$ cat config.mk
export PLATFORM = ihp-sg13g2
export DESIGN_NAME = io_reset_ctl
export DESIGN_NICKNAME = d
export VERILOG_FILES = /design/src/rtl/p1v_pkg.sv /design/src/rtl/io_sync.sv /design/src/rtl/io_reset_ctl.sv
export SDC_FILE = /design/constraint.sdc
export NUM_CORES = 1
export LEC_CHECK = 0
export BUFFER_PORTS_ARGS = -buffer_cell sg13g2_buf_2
export CORE_UTILIZATION = 51
export CTS_CLUSTER_SIZE = 6
export DETAILED_ROUTE_END_ITERATION = 7
export PLACE_DENSITY = 0.91
export SYNTH_ARGS = -nofsm -noshare
export SYNTH_HDL_FRONTEND = slang
export SYNTH_SLANG_ARGS = --single-unit
$ cat constraint.sdc
create_clock -name clk_cog -period 1.7 [get_ports clk_cog]
set_clock_uncertainty 0.2 [all_clocks]
set_input_delay 0.34 -clock clk_cog [delete_from_list [all_inputs] [get_ports clk_cog]]
set_output_delay 0.34 -clock clk_cog [all_outputs]
set_load 0.02 [all_outputs]
$ cat src/rtl/p1v_pkg.sv
// Shared definitions for the pin-ring / core-reset slice.
// Reset FSM encoding and default pin count.
package p1v_pkg;

   typedef enum logic [1:0] {
      RST  = 2'd0,
      HOLD = 2'd1,
      RUN  = 2'd2
   } rst_state_t;

   localparam int NPINS_DEF = 32;

endpackage

$ cat src/rtl/io_sync.sv
// Multi-stage synchroniser for raw pad inputs.
// Synchronous active-low clear empties every stage.
module io_sync #(
   parameter int STAGES = 2,
   parameter int W      = 32
) (
   input  logic         clk_cog,
   input  logic         clr_n,
   input  logic [W-1:0] d,
   output logic [W-1:0] q
);

   logic [W-1:0] sr [STAGES];

   always_ff @(posedge clk_cog) begin
      if (!clr_n) begin
         for (int i = 0; i < STAGES; i++) sr[i] <= '0;
      end else begin
         sr[0] <= d;
         for (int i = 1; i < STAGES; i++) sr[i] <= sr[i-1];
      end
   end

   assign q = sr[STAGES-1];

endmodule

$ cat src/rtl/io_reset_ctl.sv
// Pin-ring and stretched core-reset controller.
// Drives pad data/enable, synchronises pad inputs, latches pin events.
module io_reset_ctl
   import p1v_pkg::*;
#(
   parameter int NPINS       = NPINS_DEF,
   parameter int SYNC_STAGES = 2,
   parameter int HOLD_W      = 24,
   parameter int HOLD_CYCLES = 1024
) (
   input  logic             clk_cog,
   input  logic             nres,
   input  logic             cfg_rst,
   output logic             core_nres,
   input  logic [NPINS-1:0] pin_out,
   input  logic [NPINS-1:0] pin_dir,
   output logic [NPINS-1:0] pin_in,
   input  logic [NPINS-1:0] pad_in,
   output logic [NPINS-1:0] pad_out,
   output logic [NPINS-1:0] pad_oe,
   input  logic [NPINS-1:0] evt_mask,
   input  logic [NPINS-1:0] evt_clr,
   output logic [NPINS-1:0] evt,
   output logic             evt_any
);

   // A zero hold request still spends one cycle in HOLD
   localparam logic [HOLD_W-1:0] HOLD_LAST =
      (HOLD_CYCLES == 0) ? '0 : HOLD_W'(HOLD_CYCLES - 1);

   rst_state_t       state, state_nxt;
   logic [HOLD_W-1:0] cnt, cnt_nxt;
   logic             run_nxt;
   logic [NPINS-1:0] pin_in_q;
   logic [NPINS-1:0] evt_nxt;
   logic [NPINS-1:0] edge_d;

   always_ff @(posedge clk_cog) begin
      if (!nres) begin
         state <= RST;
         cnt   <= '0;
      end else begin
         state <= state_nxt;
         cnt   <= cnt_nxt;
      end
   end

   always_comb begin
      state_nxt = state;
      cnt_nxt   = '0;
      unique case (state)
         RST: begin
            if (!cfg_rst) state_nxt = HOLD;
         end
         HOLD: begin
            if (cfg_rst)                state_nxt = RST;
            else if (cnt == HOLD_LAST)  state_nxt = RUN;
            else                        cnt_nxt   = cnt + 1'b1;
         end
         RUN: begin
            if (cfg_rst) state_nxt = RST;
         end
         default: state_nxt = RST;
      endcase
   end

   always_comb begin
      run_nxt = (state_nxt == RUN);
   end

   io_sync #(
      .STAGES (SYNC_STAGES),
      .W      (NPINS)
   ) u_sync (
      .clk_cog (clk_cog),
      .clr_n   (nres),
      .d       (pad_in),
      .q       (pin_in)
   );

   // Events only accumulate while the core is out of reset
   assign edge_d = pin_in ^ pin_in_q;

   always_comb begin
      evt_nxt = '0;
      if (run_nxt) evt_nxt = (evt & ~evt_clr) | (edge_d & evt_mask);
   end

   always_ff @(posedge clk_cog) begin
      if (!nres) begin
         core_nres <= 1'b0;
         pad_out   <= '0;
         pad_oe    <= '0;
         pin_in_q  <= '0;
         evt       <= '0;
         evt_any   <= 1'b0;
      end else begin
         core_nres <= run_nxt;
         pad_out   <= run_nxt ? pin_out : '0;
         pad_oe    <= run_nxt ? pin_dir : '0;
         pin_in_q  <= pin_in;
         evt       <= evt_nxt;
         evt_any   <= |evt_nxt;
      end
   end

endmodule

; After elaboration in Yosys (flattened, before gate mapping)
; Memory sizes are Yosys's and may differ from the RTL's.
; Index checks and enable logic that the tools add are counted.
[op_classes]
addsub = 1
mul = 0
n_div = 0
n_lt_le_gt_ge = 0
n_eq_ne = 4
shift = 0
muxes = 10
bitwise_logic = 9
n_reduce_logical = 4
[ops]
columns = cell, count
row1 = 32-bit two-way mux, 3
row2 = 32-bit AND, 2
row3 = 32-bit NOT, 1
row4 = 32-bit OR, 1
row5 = 32-bit OR reduction, 1
row6 = 32-bit bitwise XOR, 1
row7 = 24-bit by 1-bit adder with 24-bit output (second input constant), 1
row8 = 24-bit by 10-bit equality test with 1-bit output (second input constant), 1
row9 = 2-bit two-way mux, 4
row10 = 2-bit case mux with 3 select lines, 1
row11 = 2-bit equality test (second input constant), 2
row12 = 4-bit OR reduction, 1
row13 = 2-bit by 1-bit equality test with 1-bit output (second input constant), 1
row14 = 2-bit zero test, 1
row15 = 1-bit two-way mux, 2
row16 = 1-bit NOT, 2
row17 = 1-bit OR, 2
row18 = 2-bit AND reduction, 1
[word_totals]
register_bits = 156
latchBits = 0
mem_bits_rw = 64
mem_bits_ro = 0
input_bits = 163
out_inout_bits = 130
elab_cells = 37
memories = 1
[memory_table]
columns = memory, words, word_bits, read_ports, rd_clocked_by_memory_dff, write_ports, line
row1 = u_sync.sr, 2, 32, 2, 0, 2, io_sync.sv:13  ; logic [W-1:0] sr [STAGES];

; Depth between registers and ports, before layout
; Gate-level depths: netlist (run 1).
[depth]
word_depth = 7
mapped_depth = 11
ltp_nobuf = 6

; Hierarchy
; From an unflattened synthesis (run 1), not the netlist that was laid out.
[hier_totals]
hier_cells = 683
hier_area_um2 = 15522.8
[modules_own_cells]
columns = mod, n_inst, cells_per_inst, area_per_inst_um2, seq_area_each_um2
row1 = io_reset_ctl, 1, 515, 11249.8, 7593.3
row2 = io_sync, 1, 168, 4272.9, 3135.3

; Least setup slack after synthesis (run 1)
; OpenSTA, ideal clock, no wires.
[synth_timing]
path_kind = flip-flop to flip-flop
start = register cnt[0]
end = register pad_oe[0]
setup_time_ns = 0.116
arrival_ns = 1.109
t_required_ns = 1.384
slack_ns = 0.275
stages_incl_launch_ff = 12
path_buffers = 5
synth_period_minus_slack_ns = 1.425
path_cell_list = dfrbpq_1 > and4_1 > buf_4 > nand3_1 > buf_4 > nor2_2 > a21oi_2 > buf_8 > inv_8 > buf_16 > buf_16 > and2_1
[synth_via]
elab_chain_len = 6
[synth_rtl]
columns = item, line
row1 = "start, declared", io_reset_ctl.sv:32  ; logic [HOLD_W-1:0] cnt, cnt_nxt;
row2 = "start signal, assigned", io_reset_ctl.sv:44  ; cnt <= cnt_nxt;
row3 = 24-bit by 10-bit equality test with 1-bit output, io_reset_ctl.sv:57  ; else if (cnt == HOLD_LAST) state_nxt = RUN;
row4 = 2-bit two-way mux, io_reset_ctl.sv:57
row5 = 2-bit two-way mux, io_reset_ctl.sv:56  ; if (cfg_rst) state_nxt = RST;
row6 = 2-bit case mux with 3 select lines, io_reset_ctl.sv:51  ; unique case (state)
row7 = 2-bit equality test, io_reset_ctl.sv:68  ; run_nxt = (state_nxt == RUN);
row8 = 2-bit AND reduction (no source line), --
row9 = "end signal, assigned", io_reset_ctl.sv:100  ; pad_oe <= run_nxt ? pin_dir : '0;
row10 = "end, declared", io_reset_ctl.sv:20  ; output logic [NPINS-1:0] pad_oe,
; No other way between the ends.
; A chain may end at the register's enable or synchronous reset.

; Final worst setup path (run 1)
[layout_timing]
start = register cnt[21]
end = register pad_oe[7]
; The elaborated chain is that of the path after synthesis.

==> metrics.txt, run 1 <==
WP data arrival 1560 ps; number of port buffers 292; Final Hold Slack 26.7 ps; DR vias/cell 5.13; synth top area cells dfrbpq_1 70%, and2_1 9.7%, xor2_1 4.4%; Design Power 13.2 mW; Root Buffer buf_8; tapcell count 0; Slew Limit Headroom 0.908; largest net degree at the start of global routing 9; combinational family with the most area after synthesis simple AND/OR/NAND/NOR gates; die area 43300 sq um; max cap viols 0; final hold vios 0; core area 29300 sq um; num ports 293; maximum clock path buffer count 3; total gr overflow 0; Finished Layout Cells 1311; Crit Path Class register to register; Pleak 650 nW; r2r setup slk 110 ps; DP Worst Slack -33.4 ps; simple-gate portion of the synthesized area 0.156; clock share of power 0.421; status finished clean; Gate Count Post-Synth 678; Comb pwr share 0.040; cell with the most instances after synthesis dfrbpq_1; Peak Freq 629 MHz; vias in the first global route 6723; register share of total power 0.539; sw power 1.99 mW; Final #Nets 1472; # DRC 0; dpl hpwl 23800 microns; Cell Area, Synth 15300 sq um; first-pass GRT wire length 53000 microns; share of the synthesized area in the top cell type 0.703; # fillers 971; initial core utilization 0.521; PwrDens 581 nW/um^2; post-route antenna net violation count 0; Seq cells post-synth 219; yosys warns 1; drt wl/cell 29.3 microns; Diodes inserted 0; Rows 45; Avg Cell Area, Syn 22.5 sq um; height of the die 208 microns; Initial DRT Pass Iterations 4; crit path capture type register; initial antenna violation count 0; Clock Latency Late Sink 300 ps; Primary FF master, synth dfrbpq_1; post-synthesis mux area share 0; 1st-iter DRT viols 414; H-tree depth 3; area of the multi-input gates 3580 sq um; Sink Count 219; area grow syn2layout 48.7%; clock-pin slew on the worst setup and hold paths 20 ps; max-fanout violation count 0; final setup fails 0; Final WS setup 111 ps; fraction of the cycle the final worst path needs 0.935; total track usage 0.110; Worst Path Max Fanout 8; vias 6722; Worst EP required 1670 ps; Startpoint Class register; Cells after DPL 1165; sequential cell area 10700 sq um; RSZ-0062 raised after global routing no; Worst VDD drop 0.00740 V; Net Sw Frac 0.151; Layout Utilization 0.774; worst slew pin tran 232 ps; TritonCTS Buffers 46; final instance area 22700 sq um; Area after DPL 19100 sq um; fin crit period 1590 ps; HP Class primary input to register; Compound-Gate Fraction of Synth Area 0.0249; Final Wtd Congestion 0.593; setup TNS 0 ps; post-synthesis xor/xnor area fraction 0.0523; Int Pwr 11.2 mW; synth unique cells 26; final wirelength 38400 microns; CTS tree done; synth cell count leaders 219 x dfrbpq_1, 163 x and2_1, 60 x nor2_1; share of cells above drive strength 1 0.273; Synth area leader dfrbpq_1; max-slew violation count 0; die width 208 microns; sequential share of the synthesized area 0.703
==> what timing repair did <==
item | CTS | global route
hold buffers | 92 | 3
setup buffers | 1 | 0
gates resized for setup | 0 | 8
pin swaps | 1 | 1
endpoints found under the setup margin | 1 | 54
endpoints found under the hold margin | 92 | 3
==> logic make-up after synthesis <==
group,after synthesis
xor+xnor,55
flops,219
compound gates,35
buf+inv,100
other cells,1
simple gates,268
==> final timing paths <==
path                            cells after the start       startpoint          endpoint
worst min-delay path                                2       pad_in[13]  u_sync.sr[0][13]
worst max-delay path                                8          cnt[21]         pad_oe[7]
worst min register to register                      1  u_sync.sr[0][8]  u_sync.sr[0][40]
worst max register to register                      8          cnt[21]         pad_oe[7]
==> layer usage <==
metal   global-route usage  wire (microns)  part of all wire
Metal4             0.00420            1810             0.047
Metal5                   0               0                 0
Metal3               0.148           14500              0.38
Metal2               0.304           22100              0.57
==> flip-flops by register name, indices dropped and copies added (netlist names) <==
name       count
state          2
u_sync.sr     64
pad_oe        32
pin_in_q      32
cnt           24
pad_out       32
evt_any        1
evt           32
==> critical path, cell delays in order (launching register included) <==
cell and delay (ps):
dfrbpq_1 220, nor4_2 170, nand4_1 170, nor2_2 100
a21oi_2 170, inv_8 60, buf_2 120, buf_2 130
and2_1 110
==> area by class of cell <==
class	count	area share
inverter	37	0.00944
clock buffer	50	0.0904
sequential	219	0.473
timing repair buffer	428	0.200
multi-input combinational	358	0.158
tie	219	0.0700
==> cells in the final DEF, fill, tap and decap left out, drive strengths merged, types with 7 or more instances in the layout <==
cell type / instances
nand2: 7
buf: 383
inv: 37
dlygate4sd3: 95
nand4: 14
nor2: 61
dfrbpq: 219
xnor2: 9
a22oi: 32
and2: 163
xor2: 46
tiehi: 219
==> power by group through the flow <==
| stage | Clock [mW] | Combinational [mW] | Sequential (mW) |
|---|---|---|---|
| after floorplan | 0 | 0.178 | 7.15 |
| after global placement | 0 | 0.338 | 7.16 |
| after detailed placement | 0 | 0.345 | 7.16 |
| after CTS | 5.51 | 0.485 | 7.11 |
| after global routing | 5.76 | 0.566 | 7.11 |
| final | 5.55 | 0.528 | 7.11 |
Note: power is estimated with default switching activity, not from simulation.
==> run 2: changes to the inputs <==
--- a/config.mk
+++ b/config.mk
@@ -10,6 +10,7 @@
 export CTS_CLUSTER_SIZE = 6
 export DETAILED_ROUTE_END_ITERATION = 7
 export PLACE_DENSITY = 0.91
+export RECOVER_POWER = 50
 export SYNTH_ARGS = -nofsm -noshare
 export SYNTH_HDL_FRONTEND = slang
 export SYNTH_SLANG_ARGS = --single-unit
==> metrics.txt, run 2 (same netlist as run 1, synthesis figures left out) <==
status finished clean; WP buf/inv 2 (-1); hold path depth 2 (unchanged); Pleak 645 nW (-0.92%); final setup fails 0 (unchanged); total gr overflow 0 (unchanged); # DRC 0 (unchanged); most used cell, CP nor2_2; drt wl/cell 29.2 microns (-0.36%); Slew Limit Headroom 0.908 (about the same); Final Wtd Congestion 0.593 (unchanged); CTS tree done; clock-pin slew on the worst setup and hold paths 20 ps (about the same); initial antenna violation count 0 (unchanged); 1st-iter DRT viols 404 (-2.4%); Crit Path Class register to register; slowest cell on the critical path dfrbpq_1; RSZ-0062 raised after global routing no; r2r setup slk 100 ps (about the same); total length of routed Metal4 wires 1960 microns (+8.0%); Clock Latency Late Sink 300 ps (about the same); tapcell count 0 (unchanged); share of cells above drive strength 1 0.194 (-0.0793); max-fanout violation count 0 (unchanged); DRT Metal2 WL 21800 microns (-1.1%); Largest register FFs 64 (unchanged); Rows 45 (unchanged); worst r2r path cells 7 (-1); initial core utilization 0.521 (unchanged); die area 43300 sq um (unchanged); maximum clock path buffer count 3 (unchanged); vias 6755 (+0.49%); die width 208 microns (unchanged); max cap viols 0 (unchanged); Largest Register u_sync.sr; dpl hpwl 23800 microns (unchanged); core area 29300 sq um (unchanged); fin crit period 1600 ps (+6.38 ps); WP data arrival 1560 ps (about the same); post-route antenna net violation count 0 (unchanged); first-pass GRT wire length 53000 microns (unchanged); H-tree depth 3 (unchanged); worst slew pin tran 232 ps (-0.196 ps); final wirelength 38300 microns (-0.36%); routed length on Metal3 14500 microns (-0.33%); largest net degree at the start of global routing 9 (unchanged); Final #Nets 1472 (unchanged); Sink Count 219 (unchanged); worst path cell trace nor4_2 -> nand4_1 -> nor2_2 -> a21oi_2 -> buf_2 -> buf_1 -> nor2_2; vias in the first global route 6723 (unchanged); crit-path max cell delay 220 ps (about the same); Area after DPL 19100 sq um (unchanged); DR vias/cell 5.15 (+0.49%); Peak Freq 627 MHz (-0.40%); Startpoint Class register; crit path capture type register; PwrDens 586 nW/um^2 (+0.81%); Root Buffer buf_8; Design Power 13.2 mW (about the same); fraction of the cycle the final worst path needs 0.939 (+0.00375); most used cells in the layout excluding fill and tap cells 219 x dfrbpq_1, 219 x tiehi, 197 x buf_2, 163 x and2_1, 135 x buf_1; Top delay family on crit path simple AND/OR/NAND/NOR gates; max-slew violation count 0 (unchanged); Worst VDD drop 0.00760 V (+2.6%); num ports 293 (unchanged); Worst Path Max Fanout 5 (-3); Cells after DPL 1165 (unchanged); TritonCTS Buffers 46 (unchanged); height of the die 208 microns (unchanged); final instance area 22500 sq um (-0.83%); Initial DRT Pass Iterations 5 (+1); final hold vios 0 (unchanged); total track usage 0.110 (unchanged); total stage count of the critical path 7 (-1); Finished Layout Cells 1311 (unchanged); HP Class primary input to register; Diodes inserted 0 (unchanged); area grow syn2layout 47.5%; Worst EP required 1670 ps (about the same); number of port buffers 292 (unchanged)
==> run 2: cell types whose count changed in the layout (fill, tap and decap cells not counted) <==
cell   before  now
buf_1      31  135
buf_2     301  197
==> run 2: final cells by class <==
| type | instances | area [sq um] |
|---|---|---|
| multi-input combinational | 358 | 3580 |
| inverter | 37 | 214 |
| sequential | 219 | 10700 |
| timing repair buffer | 428 | 4340 |
| fill | 1042 | 6810 |
| clock buffer | 50 | 2050 |
| tie | 219 | 1590 |
==> run 2: path summary, 6_finish.rpt <==
kind,from,to
hold reg to reg,u_sync.sr[0][8],u_sync.sr[0][40]
setup reg to reg,cnt[21],evt[28]
setup / recovery,cnt[21],evt[28]
hold / removal,pad_in[13],u_sync.sr[0][13]
==> run 2: worst register-to-register path, delay by kind of cell, from the launching register on <==
family | cells | stage delay [ps]
simple gates | 4 | 560
buf+inv | 2 | 310
flops | 1 | 220
compound gates | 1 | 170
==> run 2: layer usage <==
metal   global-route usage  up-vias  part of all wire
Metal1                   -     3350                 -
Metal2               0.304     3125              0.57
Metal3               0.148      278              0.38
Metal4             0.00420        2             0.051
Metal5                   0        -          0.000026
==> run 2: power breakdown <==
part | internal, mW | switching (mW)
Sequential | 7.08 | 0.0319
Combinational | 0.286 | 0.238
Clock | 3.83 | 1.72
==> run 2: what timing repair did <==
action | in CTS | in global routing
endpoints found under the setup margin | 1 | 54
gates resized for setup | 0 | 8
endpoints found under the hold margin | 92 | 3
setup buffers | 1 | 0
pin swaps | 1 | 1
hold buffers | 92 | 3
==> run 2: metrics by stage <==
step                      setup slack (ps)   util  TNS [ps]  hold slack (ps)
final                                  104  0.768         0             24.1
after global routing                  11.4  0.768         0             1.56
after CTS                             43.3  0.772         0             1.77
after detailed placement             -33.4  0.650     -72.1             50.5
after global placement                26.4  0.650         0             49.9
after floorplan                        275      -         0             49.0
==> run 3: changes to the inputs <==
--- a/config.mk
+++ b/config.mk
@@ -6,6 +6,7 @@
 export NUM_CORES = 1
 export LEC_CHECK = 0
 export BUFFER_PORTS_ARGS = -buffer_cell sg13g2_buf_2
+export CORE_ASPECT_RATIO = 1.75
 export CORE_UTILIZATION = 51
 export CTS_CLUSTER_SIZE = 6
 export DETAILED_ROUTE_END_ITERATION = 7
==> metrics.txt, run 3 (same netlist as run 1, synthesis figures left out) <==
first-pass GRT wire length 55300 microns (+4.3%); final wirelength 38100 microns (-0.38%); drt wl/cell 29.2 microns (-0.15%); max-slew violation count 0 (unchanged); num ports 293 (unchanged); Diodes inserted 0 (unchanged); post-route antenna net violation count 0 (unchanged); die width 166 microns (-20%); Worst EP required 1660 ps (about the same); Final Wtd Congestion 0.593 (unchanged); # fillers 1098 (+5.4%); Worst VDD drop 0.00864 V (+14%); Design Power 13.2 mW (-0.15%); max-fanout violation count 0 (unchanged); tapcell count 0 (unchanged); Layout Utilization 0.761 (-0.00637); crit path capture type register; WP data arrival 1640 ps (+80 ps); r2r setup slk 20 ps (-90 ps); Slew Limit Headroom 0.867 (-0.0406); Largest register FFs 64 (unchanged); status finished clean; Final Hold Slack 18.0 ps (-6.12 ps); H-tree depth 3 (unchanged); max cap viols 0 (unchanged); vias in the first global route 6904 (+2.7%); PwrDens 586 nW/um^2 (about the same); clock-pin slew on the worst setup and hold paths 20 ps (about the same); dpl hpwl 24100 microns (+1.3%); initial core utilization 0.517 (-0.00336); Sink Count 219 (unchanged); Crit Path Class register to register; initial antenna violation count 0 (unchanged); largest net degree at the start of global routing 9 (unchanged); DR vias/cell 5.05 (-2.1%); fraction of the cycle the final worst path needs 0.990 (+0.0512); area of the multi-input gates 3570 sq um (-0.10%); number of port buffers 292 (unchanged); core area 29500 sq um (+0.65%); Root Buffer buf_8; worst slew pin tran 333 ps (+102 ps); Rows 60 (+33%); total track usage 0.115 (+0.00498); share of cells above drive strength 1 0.182 (-0.0118); final setup fails 0 (unchanged); Pleak 648 nW (+0.61%); area grow syn2layout 47.2%; die area 43700 sq um (+1.1%); HP Class primary input to register; most used cells in the layout excluding fill and tap cells 219 x dfrbpq_1, 219 x tiehi, 180 x buf_2, 163 x and2_1, 148 x buf_1; Startpoint Class register; height of the die 264 microns (+27%); sequential cell area 10700 sq um (unchanged); Final #Nets 1469 (-0.20%); # DRC 0 (unchanged); Peak Freq 594 MHz (-5.2%); 1st-iter DRT viols 386 (-4.5%); maximum clock path buffer count 3 (unchanged); final hold vios 0 (unchanged); TritonCTS Buffers 46 (unchanged); Largest Register u_sync.sr; vias 6601 (-2.3%); Clock Latency Late Sink 290 ps (about the same); total gr overflow 0 (unchanged); Worst Path Max Fanout 3 (-2); fin crit period 1680 ps (+87.0 ps); CTS tree done; Initial DRT Pass Iterations 4 (-1)
[run 3: cell count changes in the layout (fill, tap and decap cells not counted)]
cell / delta
nor2_2: -1
buf_4: +1
buf_8: +1
nor2_1: +1
dlygate4sd3_1: -1
buf_1: +13
buf_2: -17
[run 3: area by class of cell]
| class | count | share of cell area |
|---|---|---|
| inverter | 37 | 0.00953 |
| sequential | 219 | 0.478 |
| clock buffer | 50 | 0.0913 |
| multi-input combinational | 358 | 0.159 |
| timing repair buffer | 425 | 0.192 |
| tie | 219 | 0.0708 |
[run 3: worst paths after layout]
path / startpoint / to / cells past startpoint
max: u_sync.sr[0][50] / evt_any / 5
max reg2reg: u_sync.sr[0][50] / evt_any / 5
min: pad_in[23] / u_sync.sr[0][23] / 2
min reg2reg: u_sync.sr[0][25] / u_sync.sr[0][57] / 1
[run 3: timing repair]
action / 4_1_cts / 5_1_grt
setup endpoints to repair: 0 / 56
setup buffers: 0 / 0
hold buffers: 90 / 4
gates resized for setup: 0 / 6
hold endpoints to repair: 90 / 4
[run 3: worst max-delay path, cell delays in order (launching register included)]
cell and delay [ps]:
dfrbpq_1 230, xor2_1 190, a22oi_1 200, nand4_1 240, nor4_1 340, a21oi_1 150
[run 3: per-stage QoR]
| step | setup WS, ps | setup TNS, ps | area [sq um] | instances |
|---|---|---|---|---|
| final | 17.2 | 0 | 22500 | 1308 |
| after detailed placement | 76.6 | 0 | 19100 | 1164 |
| after floorplan | 275 | 0 | 16800 | 896 |
| after global routing | -30.4 | -30.4 | 22500 | 1308 |
| after global placement | 140 | 0 | 19100 | 1164 |
| after CTS | 58.1 | 0 | 22600 | 1304 |
[run 3: power by group]
| group | switching, mW | internal, mW |
|---|---|---|
| clock network | 1.70 | 3.83 |
| logic | 0.240 | 0.283 |
| registers | 0.0305 | 7.08 |
| total | 1.97 | 11.2 |
[run 3: routing by layer]
| metal | GRT usage | wire [microns] | vias to the layer above | share of wire |
|---|---|---|---|---|
| Metal1 | - | - | 3361 | - |
| Metal2 | 0.305 | 20600 | 2993 | 0.54 |
| Metal3 | 0.162 | 15400 | 237 | 0.40 |
| Metal4 | 0.0117 | 1980 | 10 | 0.052 |
| Metal5 | 0.000801 | 162 | - | 0.0042 |
